`src/rtl/add64_issue_stage.sv`:
```
// Issue/result stage for an external W-bit adder: request FIFO, operand mapping with
// carry chaining for ADC/SBB, registered result with flags on a valid/ready handshake.
module add64_issue_stage #(
    parameter int W     = 64,
    parameter int DEPTH = 2,
    parameter int TAG_W = 4
) (
    input  logic             clk,
    input  logic             rst_n,
    input  logic             flush,
    input  logic             in_valid,
    output logic             in_ready,
    input  logic [1:0]       in_op,
    input  logic [W-1:0]     in_a,
    input  logic [W-1:0]     in_b,
    input  logic [TAG_W-1:0] in_tag,
    output logic [W-1:0]     add_a,
    output logic [W-1:0]     add_b,
    output logic             add_ci,
    input  logic [W-1:0]     add_s,
    input  logic             add_co,
    output logic             out_valid,
    input  logic             out_ready,
    output logic [W-1:0]     out_s,
    output logic             out_c,
    output logic             out_v,
    output logic             out_z,
    output logic             out_n,
    output logic [TAG_W-1:0] out_tag
);

    localparam int PW = (DEPTH > 1) ? $clog2(DEPTH) : 1;
    localparam int CW = $clog2(DEPTH + 1);

    typedef enum logic [1:0] {
        OP_ADD = 2'b00,
        OP_SUB = 2'b01,
        OP_ADC = 2'b10,
        OP_SBB = 2'b11
    } op_e;

    typedef struct packed {
        op_e              op;
        logic [W-1:0]     a;
        logic [W-1:0]     b;
        logic [TAG_W-1:0] tag;
    } req_t;

    req_t          mem [DEPTH];
    req_t          head;
    logic [PW-1:0] wr_ptr, rd_ptr;
    logic [CW-1:0] count;
    logic          cf;
    logic          push, issue, empty, full;

    assign full     = (count == CW'(DEPTH));
    assign empty    = (count == '0);
    assign in_ready = !full;
    assign push     = in_valid && in_ready && !flush;
    assign issue    = !empty && (!out_valid || out_ready) && !flush;

    // Operands are always presented from the head; they only matter on an issue cycle.
    always_comb begin
        head   = mem[rd_ptr];
        add_a  = head.a;
        add_b  = head.op[0] ? ~head.b : head.b;
        add_ci = cf;
        case (head.op)
            OP_ADD:  add_ci = 1'b0;
            OP_SUB:  add_ci = 1'b1;
            default: add_ci = cf;
        endcase
    end

    // NOTE: storage has no reset; validity is tracked by count, so stale entries are never observed.
    always_ff @(posedge clk) begin
        if (push) mem[wr_ptr] <= '{op: op_e'(in_op), a: in_a, b: in_b, tag: in_tag};
    end

    always_ff @(posedge clk or negedge rst_n) begin
        if (!rst_n) begin
            wr_ptr <= '0;
            rd_ptr <= '0;
            count  <= '0;
        end else if (flush) begin
            wr_ptr <= '0;
            rd_ptr <= '0;
            count  <= '0;
        end else begin
            if (push)  wr_ptr <= wr_ptr + PW'(1);
            if (issue) rd_ptr <= rd_ptr + PW'(1);
            case ({push, issue})
                2'b10:   count <= count + CW'(1);
                2'b01:   count <= count - CW'(1);
                default: count <= count;
            endcase
        end
    end

    // Result register: loads on issue, holds under backpressure, drops valid on consume-only.
    always_ff @(posedge clk or negedge rst_n) begin
        if (!rst_n) begin
            out_valid <= 1'b0;
            out_s     <= '0;
            out_c     <= 1'b0;
            out_v     <= 1'b0;
            out_z     <= 1'b0;
            out_n     <= 1'b0;
            out_tag   <= '0;
            cf        <= 1'b0;
        end else if (flush) begin
            out_valid <= 1'b0;
            out_s     <= '0;
            out_c     <= 1'b0;
            out_v     <= 1'b0;
            out_z     <= 1'b0;
            out_n     <= 1'b0;
            out_tag   <= '0;
            cf        <= 1'b0;
        end else if (issue) begin
            out_valid <= 1'b1;
            out_s     <= add_s;
            out_c     <= add_co;
            out_v     <= (add_a[W-1] == add_b[W-1]) && (add_s[W-1] != add_a[W-1]);
            out_z     <= (add_s == '0);
            out_n     <= add_s[W-1];
            out_tag   <= head.tag;
            cf        <= add_co;
        end else if (out_valid && out_ready) begin
            out_valid <= 1'b0;
        end
    end

endmodule
```
`config.mk`:
```
export PLATFORM = ihp-sg13g2
export DESIGN_NAME = add64_issue_stage
export DESIGN_NICKNAME = d
export VERILOG_FILES = /design/src/rtl/add64_issue_stage.sv
export SDC_FILE = /design/constraint.sdc
export NUM_CORES = 1
export LEC_CHECK = 0
export BUFFER_PORTS_ARGS = -buffer_cell sg13g2_buf_2
export CAP_MARGIN = 40
export CELL_PAD_IN_SITES_DETAIL_PLACEMENT = 1
export CELL_PAD_IN_SITES_GLOBAL_PLACEMENT = 2
export CORE_MARGIN = 22
export CORE_UTILIZATION = 42
export DETAILED_ROUTE_END_ITERATION = 10
export HOLD_SLACK_MARGIN = 0.1
export PLACE_DENSITY_LB_ADDON = 0.1
export REMOVE_ABC_BUFFERS = 1
export SLEW_MARGIN = 20
export SYNTH_ARGS = -nofsm -noshare
export SYNTH_HDL_FRONTEND = slang
export SYNTH_SLANG_ARGS = --single-unit
```
`constraint.sdc`:
```
create_clock -name clk -period 3.24 [get_ports clk]
set_clock_uncertainty 0.15 [all_clocks]
set_input_delay 0.486 -clock clk [delete_from_list [all_inputs] [get_ports clk]]
set_output_delay 0.486 -clock clk [all_outputs]
set_load 0.02 [all_outputs]
```
After elaboration in Yosys (flattened, before gate mapping)
Memory sizes are Yosys's and may differ from the RTL's.
Cells that the tools add are included.
W data, S select, Z words.
{"block": "word_totals", "register_bits": 77, "ramBits": 268, "input_bits": 204, "output_inout_bits": 203, "n_memories": 1}
{"block": "classes", "n_addsub": 4, "eq_ne": 6, "muxes": 25, "bitwise_logic": 1, "n_reduce_logical": 18}
{"name": "mem", "depth": 2, "word_bits": 134, "read_ports": 1, "rd_ports_with_merged_regs": 0, "write_ports": 1, "line_no": "49", "text": "req_t mem [DEPTH];"}
{"operator": "$mux W64", "count": 3}
{"operator": "$logic_not A64 Y1", "count": 1}
{"operator": "$not A64 Y64", "count": 1}
{"operator": "$mux W1", "count": 17}
{"operator": "$mux W4", "count": 2}
{"operator": "$logic_and A1 B1 Y1", "count": 6}
{"operator": "$reduce_bool A3 Y1", "count": 2}
{"operator": "$eq A2 B1 Y1 const B", "count": 2}
{"operator": "$eq A2 B2 Y1 const B", "count": 2}
{"operator": "$logic_not A1 Y1", "count": 4}
{"operator": "$logic_not A2 Y1", "count": 2}
{"operator": "$pmux W2 S2", "count": 1}
{"operator": "$reduce_bool A2 Y1", "count": 2}
{"operator": "$add A1 B1 Y1 const B", "count": 2}
{"operator": "$add A2 B1 Y2 const B", "count": 1}
{"operator": "$mux W2", "count": 1}
{"operator": "$pmux W1 S2", "count": 1}
{"operator": "$sub A2 B1 Y2 const B", "count": 1}
{"operator": "$eq A1 B1 Y1", "count": 1}
{"operator": "$logic_or A1 B1 Y1", "count": 1}
{"operator": "$ne A1 B1 Y1", "count": 1}

Logic depth before layout (Yosys ltp)
Gate-level depths: netlist (run 1).
{"block": "logic_depth", "depth_word": 7, "depth_mapped": 7}

Worst setup path before layout (run 1)
No wires, ideal clock.
{"block": "synth_timing", "path_kind": "register -> output", "startpoint": "register rd_ptr", "endpoint": "output add_b[10]", "arrival_ns": 0.864, "t_required_ns": 2.604, "slack_ns": 1.740, "path_stages_with_launch": 6, "path_buffers": 3, "path_cell_list": "dfrbpq_1 > buf_2 > mux2_1 > buf_4 > buf_4 > xor2_1"}
{"block": "synth_via", "elab_chain_cells": 3}
{"element": "start, declared", "line_no": "51", "text": "logic [PW-1:0] wr_ptr, rd_ptr;"}
{"element": "start signal, assigned", "line_no": "91", "text": "if (issue) rd_ptr <= rd_ptr + PW'(1);"}
{"element": "$mem_v2 Z2 W134 *"}
{"element": "$not A64 Y64", "line_no": "66", "text": "add_b = head.op[0] ? ~head.b : head.b;"}
{"element": "$mux W64 *", "line_no": "66"}
{"element": "end, declared", "line_no": "18", "text": "output logic [W-1:0] add_b,"}
Every way passes the cells marked *; elsewhere a longest branch is shown, timed or not.

Worst setup path in the final report (run 1)
{"block": "layout_timing", "startpoint": "register rd_ptr", "endpoint": "output add_b[8]"}
Same word-level chain as after synthesis.

==> results.yml, run 1 <==
run_status:
  status: "complete, no violations"
routing:
  ant_nets: 0
  firstDrtPassIters: 4
  initialDrtViolationCount: 378
  routedWlPerCell_um: 33.4
  routed_wl_um: 64600
  num_vias: 10452
  drc: 0
  via_per_inst: 5.41
synth:
  synth_comb_area_leader: "multiplexers"
  yosysSeqAreaShare_pct: 59.0
  netlist_area_um2: 28600
  muxShareOfSynthArea_pct: 25.5
  ys_warn_count: 1
  synth-simple-area-share_pct: 5.13
  ys_types: 29
  yosys_register_bits: 344
  synth_compound_area_share_pct: 2.54
  syn_area_per_cell_um2: 24.7
  syn_inst: 1155
  synthXorXnorAreaFrac_pct: 3.30
floorplanning:
  io-pin-count: 407
  coreArea_um2: 67000
  die_area_um2: 92900
  fp.dieW_um: 305
  num_rows: 68
  die_h_um: 305
  initial_utilization_pct: 42.7
  n_tap_cell: 0
sta:
  fanout_violations: 0
  hold_viol: 0
  slew_viol_final: 0
  period_needed_ps: 2570
  hold_ws_ps: 144
  setup_viol: 0
  worst_pin_slew_ps: 357
  max_clock_freq_mhz: 388
  post-route-period-util_pct: 79.5
  rsz0062_at_grt: "no"
  fin_ws_ps: 665
  maxSlewHeadroom_pct: 85.8
critical_path:
  cp-end-kind: "output port"
  crit_fanout: 8
  worstPathRequired_ps: 2600
  crit_type: "flop to output port"
  rrSetupSlack_ps: 1470
  crit_arrival_ps: 1940
  r2r_cells: 6
  critPathLaunchType: "flop"
power:
  p_sw_share_pct: 20.7
  seq_power_share_pct: 54.5
  vdd_drop_max_mv: 5.05
  p_per_area_nw_per_um2: 365
  p_leak_nw: 2010
  p_int_mw: 10.5
  p_switching_mw: 2.74
  power.share.clock_pct: 27.0
  p_comb_share_pct: 18.5
clock_network:
  cts_hold_buf: 0
  cts_setup_buffers: 0
  ctsRootBufferMaster: "buf_8"
  cts_resized: 0
  clkTransAtPathRegs_ps: 30
  cts.sinks: 344
  cts_tree: "built"
  clk_latency_ps: 320
  htreeDepth: 3
  numCtsBuffers: 52
  cts_buffer_depth: 3
layout:
  n_fill_cell: 4109
  drive_gt1_share_pct: 24.8
  n_antenna_cell: 0
  finalNonFillerCells: 1932
  area_delta_synth_final_pct: 26.8
  fin_util_pct: 54.1
  nets: 2133
  final_common_cell: "buf_2"
  layout_common_cells: "415 x buf_2, 401 x mux2_1, 344 x dfrbpq_1"
place:
  gp_congestion: 0.595
  port_buffers: 406
  dp_slack_ps: 917
  dp.cells: 1875
  dpl.hpwl_um: 53000
min_path:
  worstHoldPathType: "flop to flop"
  min_path_cells: 2
run:
  max_cap_viol_count: 0
global_routing:
  grt_max_degree: 9
  grt.overflow.total: 0
  grtUsageTotal_pct: 8.87
  antenna_found_initial: 0
  grt_pass1_vias: 12217
  grt_pass1_wl_um: 94100
[state kept, by name, indices dropped and copies added, names as in the netlist]
| name | flops |
|---|---|
| mem | 268 |
| out_s | 64 |
| out_tag | 4 |
| count | 2 |
| cf | 1 |
| out_v | 1 |
| out_valid | 1 |
| out_z | 1 |
| rd_ptr | 1 |
| wr_ptr | 1 |
[worst max-delay path, cell delays in order (launching register included)]
cell and delay [ps]:
dfrbpq_1 280, buf_1 170, buf_1 230, buf_1 240
buf_1 260, mux2_1 220, xor2_1 100, buf_2 120
[power by group through the flow]
stage,logic (mW),registers (mW),clock network [mW]
6_report,2.45,7.21,3.57
5_1_grt,2.66,7.28,3.77
2_1_floorplan,1.77,7.20,0
3_3_place_gp,2.46,7.24,0
4_1_cts,2.50,7.22,3.62
3_5_place_dp,2.48,7.27,0
[cell type report]
cell class,count,area (um^2),share of cell area (%)
inverter,2,16.3,0.0450
multi-input combinational,728,10400,28.7
tie,268,1950,5.37
timing repair buffer,533,4640,12.8
sequential,344,16900,46.5
clock buffer,57,2390,6.59
[metrics by stage]
stage               power [mW]  cell area, um^2  setup TNS, ps
finish                    13.2            36200              0
global route              13.7            36200              0
CTS                       13.3            36200              0
detailed placement        9.75            33900              0
global placement          9.70            33900              0
floorplan                 8.97            29200        -881910
[cells by family (layout without fill, tap and decap cells)]
| family | Yosys count | in the layout |
|---|---|---|
| compound gates | 80 | 80 |
| xor+xnor | 65 | 65 |
| buf+inv | 82 | 592 |
| flops | 344 | 344 |
| mux | 401 | 401 |
| other cells | 1 | 268 |
| simple gates | 182 | 182 |
[Yosys cell counts]
library cell	n	area (um^2)
nor2b_1	4	36.3
or2_1	1	9.07
nand3b_1	1	12.7
nand4_1	4	43.5
dfrbpq_1	344	16900
nand2_2	1	10.9
nor3_2	1	16.3
o21ai_1	72	653
nor2b_2	1	12.7
buf_2	29	263
nor3_1	3	27.2
nand3_1	9	81.6
buf_1	10	72.6
inv_1	1	5.44
xor2_1	65	943
nand2_1	130	943
a21oi_1	8	72.6
mux2_1	401	7280
buf_4	18	261
tiehi	1	7.26
or3_1	1	12.7
nand2b_1	1	9.07
nor2_1	8	58.1
buf_8	16	377
inv_4	1	10.9
buf_16	7	318
nor4_1	15	163
nand2b_2	1	14.5
or4_1	1	14.5
[per-layer routing]
metal / routed length (um) / GRT usage (%) / part of all wire, % / up-vias
Metal2: 33800 / 21.0 / 52 / 4806
Metal5: 0 / 0 / 0 / -
Metal3: 30200 / 15.0 / 47 / 57
Metal1: - / - / - / 5589
Metal4: 602 / 0 / 0.93 / 0
[worst paths after layout]
kind,start,endpoint
worst max-delay path,rd_ptr,add_b[8]
worst max register to register,rd_ptr,out_v
worst min-delay path,out_z,out_z
min in group asynchronous,rst_n,out_s[1]
worst min register to register,out_z,out_z
max in group asynchronous,rst_n,out_tag[0]
Power figures use the tool's default switching activity.
==> run 2, diff against run 1 <==
- CORE_UTILIZATION: 42 -> 35
- clock period: 3.24 -> 2.25 ns (I/O delays scaled with it)
==> run 2 against run 1 <==
Routed wire length up 5.0%; utilization down 4.9 points; via count up 6.8%; total power up 49%; first-iteration DRC count down 11%; final cell count up 11%; flip-flop and latch count unchanged; worst hold slack worse by 3.3 ps; sequential power up 44%; largest power group unchanged.
==> results.yml, run 2 (same netlist as run 1, synthesis figures left out) <==
clock_network:
  clk_latency_ps: 280
  cts_setup_buffers: 0
  cts_buffer_depth: 3
  numCtsBuffers: 52
  clkTransAtPathRegs_ps: 30
  cts.sinks: 344
  htreeDepth: 3
  cts_tree: "built"
  ctsRootBufferMaster: "buf_16"
routing:
  maxUsedRoutingLayer: "Metal4"
  routedWlPerCell_um: 31.7
  num_vias: 11161
  drt-metal2-wl_um: 35300
  ant_nets: 0
  drc: 0
  firstDrtPassIters: 4
  wl_metal4_um: 538
  initialDrtViolationCount: 338
  dr_wl_metal3_um: 32000
  via_per_inst: 5.22
  routed_wl_um: 67800
sta:
  fanout_violations: 0
  period_needed_ps: 2050
  setup_viol: 0
  final.setup.tns_ps: 0
  slew_viol_final: 0
  max_clock_freq_mhz: 487
  hold_viol: 0
  worst_pin_slew_ps: 452
  rsz0062_at_grt: "no"
  maxSlewHeadroom_pct: 82.0
  post-route-period-util_pct: 91.2
critical_path:
  reg2reg_from: "count[0]"
  r2r_cells: 6
  rr_endpoint: "mem[0][46]"
  crit_arrival_ps: 1560
  cp-end-kind: "output port"
  rrSetupSlack_ps: 540
  crit_fanout: 8
  crit_type: "flop to output port"
  critPathLaunchType: "flop"
  worstPathRequired_ps: 1760
layout:
  final_common_cell: "buf_2"
  fin_util_pct: 49.2
  area_delta_synth_final_pct: 39.5
  regMostFlops: "mem"
  drive_gt1_share_pct: 23.3
  layout_common_cells: "426 x buf_2, 401 x mux2_1, 344 x dfrbpq_1"
  top_regs: "mem x268, out_s x64, out_tag x4"
  n_antenna_cell: 0
  nets: 2341
  n_fill_cell: 5021
  largest_register_ffs: 268
  fin_area_um2: 39900
place:
  dpl_cell_area_um2: 34000
  port_buffers: 406
  gp_congestion: 0.560
  dpl.hpwl_um: 53300
power:
  p_leak_nw: 2730
  p_per_area_nw_per_um2: 495
  power_mw: 19.8
  vdd_drop_max_mv: 7.03
global_routing:
  antenna_found_initial: 0
  grtUsageTotal_pct: 8.04
  grt_max_degree: 9
  grt_pass1_wl_um: 99400
  grt_pass1_vias: 13037
  grt.overflow.total: 0
run_status:
  status: "complete, no violations"
min_path:
  worstHoldStart: "out_tag[0]"
  worstHoldPathType: "flop to flop"
  min_path_cells: 2
  whs_endpoint: "out_tag[0]"
floorplanning:
  initial_utilization_pct: 35.3
  num_rows: 75
  coreArea_um2: 81000
  io-pin-count: 407
  die_area_um2: 109000
  n_tap_cell: 0
  die_h_um: 330
  fp.dieW_um: 330
run:
  max_cap_viol_count: 0
run 2: cell types whose count changed in the layout (fill, tap and decap cells not counted), sizes merged:
cell	change
buf	+8
dlygate4sd3	+200
run 2: metal layers:
| layer | up-vias | GRT usage [%] |
|---|---|---|
| Metal4 | 0 | 0.0277 |
| Metal1 | 6013 | - |
| Metal3 | 59 | 13.6 |
| Metal5 | - | 0 |
| Metal2 | 5089 | 19.0 |
run 2: power by group:
group          total, mW  switching [mW]  internal, mW
Combinational       3.80            1.79          2.00
Clock               5.58            1.90          3.68
Sequential          10.4           0.428          9.95
Total               19.8            4.12          15.6
run 2: what timing repair did:
item | CTS | global route
endpoints found under the hold margin | 337 | 0
hold buffers | 200 | 0
gates resized for setup | 1 | 1
setup endpoints to repair | 1 | 8
run 2: worst max-delay path: stages (launching register included):
cell      delay, ps
dfrbpq_1        210
buf_8           110
buf_1           180
buf_1           270
buf_2           220
mux2_1          200
buf_2           100
run 2: worst max-delay path by stage:
stage | slack (ps) | start | endpoint | depth (start not counted)
2_1_floorplan | -4650 | flush | mem[1][0] | 3
3_3_place_gp | 370 | in_valid | mem[0][106] | 6
3_5_place_dp | 350 | in_valid | mem[0][106] | 6
4_1_cts | 50 | rd_ptr | add_a[17] | 6
5_1_grt | 20 | rd_ptr | add_b[17] | 6
6_report | 200 | rd_ptr | add_a[41] | 6
run 2: layout make-up:
type                            count  area, um^2  share of cell area, %
Tie cell                          268        1950                   4.88
Multi-Input combinational cell    728       10400                   26.1
Clock buffer                       57        2590                   6.48
Inverter                            2        16.3                 0.0410
Timing Repair Buffer              741        8070                   20.2
Sequential cell                   344       16900                   42.3
run 2: metrics by stage:
stage | setup WS [ps] | instances | hold slack [ps]
2_1_floorplan | -4650 | 1342 | 148
3_3_place_gp | 368 | 1883 | 132
3_5_place_dp | 351 | 1883 | 135
4_1_cts | 46.9 | 2140 | 112
5_1_grt | 16.3 | 2140 | 129
6_report | 198 | 2140 | 141
==> run 3, diff against run 2 <==
- ABC_AREA: not set -> 1
- CORE_UTILIZATION: 35 -> 33
- GPL_TIMING_DRIVEN: not set -> 1
==> run 3 against run 2 <==
Routed wire length up 10%; final cell count rose by 27%; fmax up 2.6%; register-to-register slack lost 20 ps; synthesized cell count increased by 48%; clock power hardly changed; first-iteration DRC count rose by 17%; largest cell class unchanged.
==> results.yml, run 3 <==
layout:
  drive_gt1_share_pct: 18.7
  area_delta_synth_final_pct: 36.0
  top_regs: "mem x268, out_s x64, out_tag x4"
  regMostFlops: "mem"
  final_common_cell: "buf_2"
  nets: 2923
  finalNonFillerCells: 2722
  layout_common_cells: "432 x buf_2, 409 x o21ai_1, 384 x nand2_1"
  n_fill_cell: 6150
  n_antenna_cell: 0
  largest_register_ffs: 268
routing:
  via_per_inst: 4.98
  initialDrtViolationCount: 397
  ant_nets: 0
  firstDrtPassIters: 5
  drc: 0
  routed_wl_um: 74600
  num_vias: 13551
  routedWlPerCell_um: 27.4
critical_path:
  critPathLaunchType: "flop"
  worstPathRequired_ps: 1760
  crit_arrival_ps: 1510
  cp-end-kind: "output port"
  crit_fanout: 8
  worstPathCellList: "buf_4, buf_2, buf_1, buf_2, mux2_1, buf_2"
  crit_type: "flop to output port"
  max_stage_delay_ps: 230
  slowest_stage: "dfrbpq_2"
  worst_path_most_repeated_cell: "buf_2"
synth:
  syn_inst: 1709
  yosysSeqAreaShare_pct: 56.3
  yosys_register_bits: 344
  yosysTopAreaCellShare_pct: 56.3
  netlist_area_um2: 29900
  ys_warn_count: 1
  synthTopCellsByArea: "dfrbpq_1 56%, o21ai_1 12%, nand2_1 9.3%"
  synth_flop_cell: "dfrbpq_1"
  yosysTopAreaCell: "dfrbpq_1"
  syn_area_per_cell_um2: 17.5
  synth_commonest_cells: "409 x o21ai_1, 384 x nand2_1, 344 x dfrbpq_1, 207 x inv_1, 67 x nand2b_1"
  post-synth-top-count-cell: "o21ai_1"
  ys_types: 22
sta:
  setup_viol: 0
  maxSlewHeadroom_pct: 85.7
  slew_viol_final: 0
  worst_pin_slew_ps: 360
  hold_viol: 0
  post-route-period-util_pct: 88.9
  period_needed_ps: 2000
  rsz0062_at_grt: "no"
  hold_ws_ps: 136
  fanout_violations: 0
  final.setup.tns_ps: 0
  max_clock_freq_mhz: 500
floorplanning:
  die_h_um: 345
  fp.dieW_um: 345
  coreArea_um2: 89900
  num_rows: 79
  die_area_um2: 119000
  io-pin-count: 407
  initial_utilization_pct: 33.3
  n_tap_cell: 0
clock_network:
  clkTransAtPathRegs_ps: 30
  clk_latency_ps: 290
  numCtsBuffers: 52
  ctsRootBufferMaster: "buf_16"
  cts_buffer_depth: 3
  cts.sinks: 344
  htreeDepth: 3
  cts_tree: "built"
power:
  vdd_drop_max_mv: 17.0
  p_per_area_nw_per_um2: 658
  p_leak_nw: 3130
global_routing:
  antenna_found_initial: 0
  grt_pass1_vias: 15461
  grt_max_degree: 9
  grtUsageTotal_pct: 8.02
  grt_pass1_wl_um: 110000
  grt.overflow.total: 0
place:
  gp_congestion: 0.541
  port_buffers: 406
  dpl.hpwl_um: 59200
  dp.cells: 2465
min_path:
  worstHoldPathType: "flop to flop"
run_status:
  status: "complete, no violations"
run:
  max_cap_viol_count: 0
[run 3: power by group]
group | switching (mW) | total [mW] | internal [mW]
combinational | 5.04 | 8.74 | 3.70
sequential | 0.834 | 12.4 | 11.6
clock | 1.89 | 5.58 | 3.68
[run 3: worst max-delay path: cells and delay by family, from the launching register on]
kind                   cells  cell delay [ps]
muxes                      1              200
DFF                        1              230
buffers and inverters      5              810
[run 3: routing by layer]
| metal | vias to the layer above | routed length [um] | track usage, % |
|---|---|---|---|
| Metal4 | 0 | 171 | 0 |
| Metal1 | 7443 | - | - |
| Metal3 | 41 | 35800 | 13.9 |
| Metal5 | - | 0 | 0 |
| Metal2 | 6067 | 38700 | 18.6 |
[run 3: cell type report]
| type | count | area [um^2] | area share, % |
|---|---|---|---|
| tie | 268 | 1950 | 4.78 |
| clock buffer | 57 | 2590 | 6.36 |
| sequential | 344 | 16900 | 41.4 |
| timing repair buffer | 794 | 8460 | 20.8 |
| multi-input combinational | 1048 | 9680 | 23.8 |
| inverter | 211 | 1160 | 2.85 |
[run 3: repair_timing]
| action | 4_1_cts | 5_1_grt |
|---|---|---|
| resized for setup | 5 | 4 |
| hold endpoints to repair | 334 | 0 |
| hold buffers | 200 | 0 |
| endpoints found under the setup margin | 15 | 23 |
| setup buffers | 0 | 0 |
[run 3: logic make-up after synthesis]
family | share of synthesized area (%)
buffers and inverters | 11.3
other | 0.0243
AOI/OAI and AO/OA | 12.5
muxes | 3.88
xor gates and xnor gates | 3.15
DFF | 56.3
and+or+nand+nor | 12.8
[run 3: through the flow]
stage	power [mW]	setup slack (ps)	utilization (%)	area [um^2]
finish	26.8	250	45.3	40700
global route	28.2	34.7	45.3	40700
CTS	27.1	24.6	45.3	40700
detailed placement	21.2	299	38.7	34800
global placement	21.1	346	38.7	34800
floorplan	18.1	-4120	-	29600
[run 3: final timing paths]
path / start / endpoint / slack [ps] / depth (start not counted)
setup / recovery: rd_ptr / add_a[14] / 250 / 6
hold / removal: mem[1][120] / mem[1][120] / 140 / 2
setup reg to reg: count[0] / mem[1][54] / 520 / 9
hold reg to reg: mem[1][120] / mem[1][120] / 140 / 2
max in group asynchronous: rst_n / out_s[40] / 1270 / 3
min in group asynchronous: rst_n / out_s[3] / 180 / 1
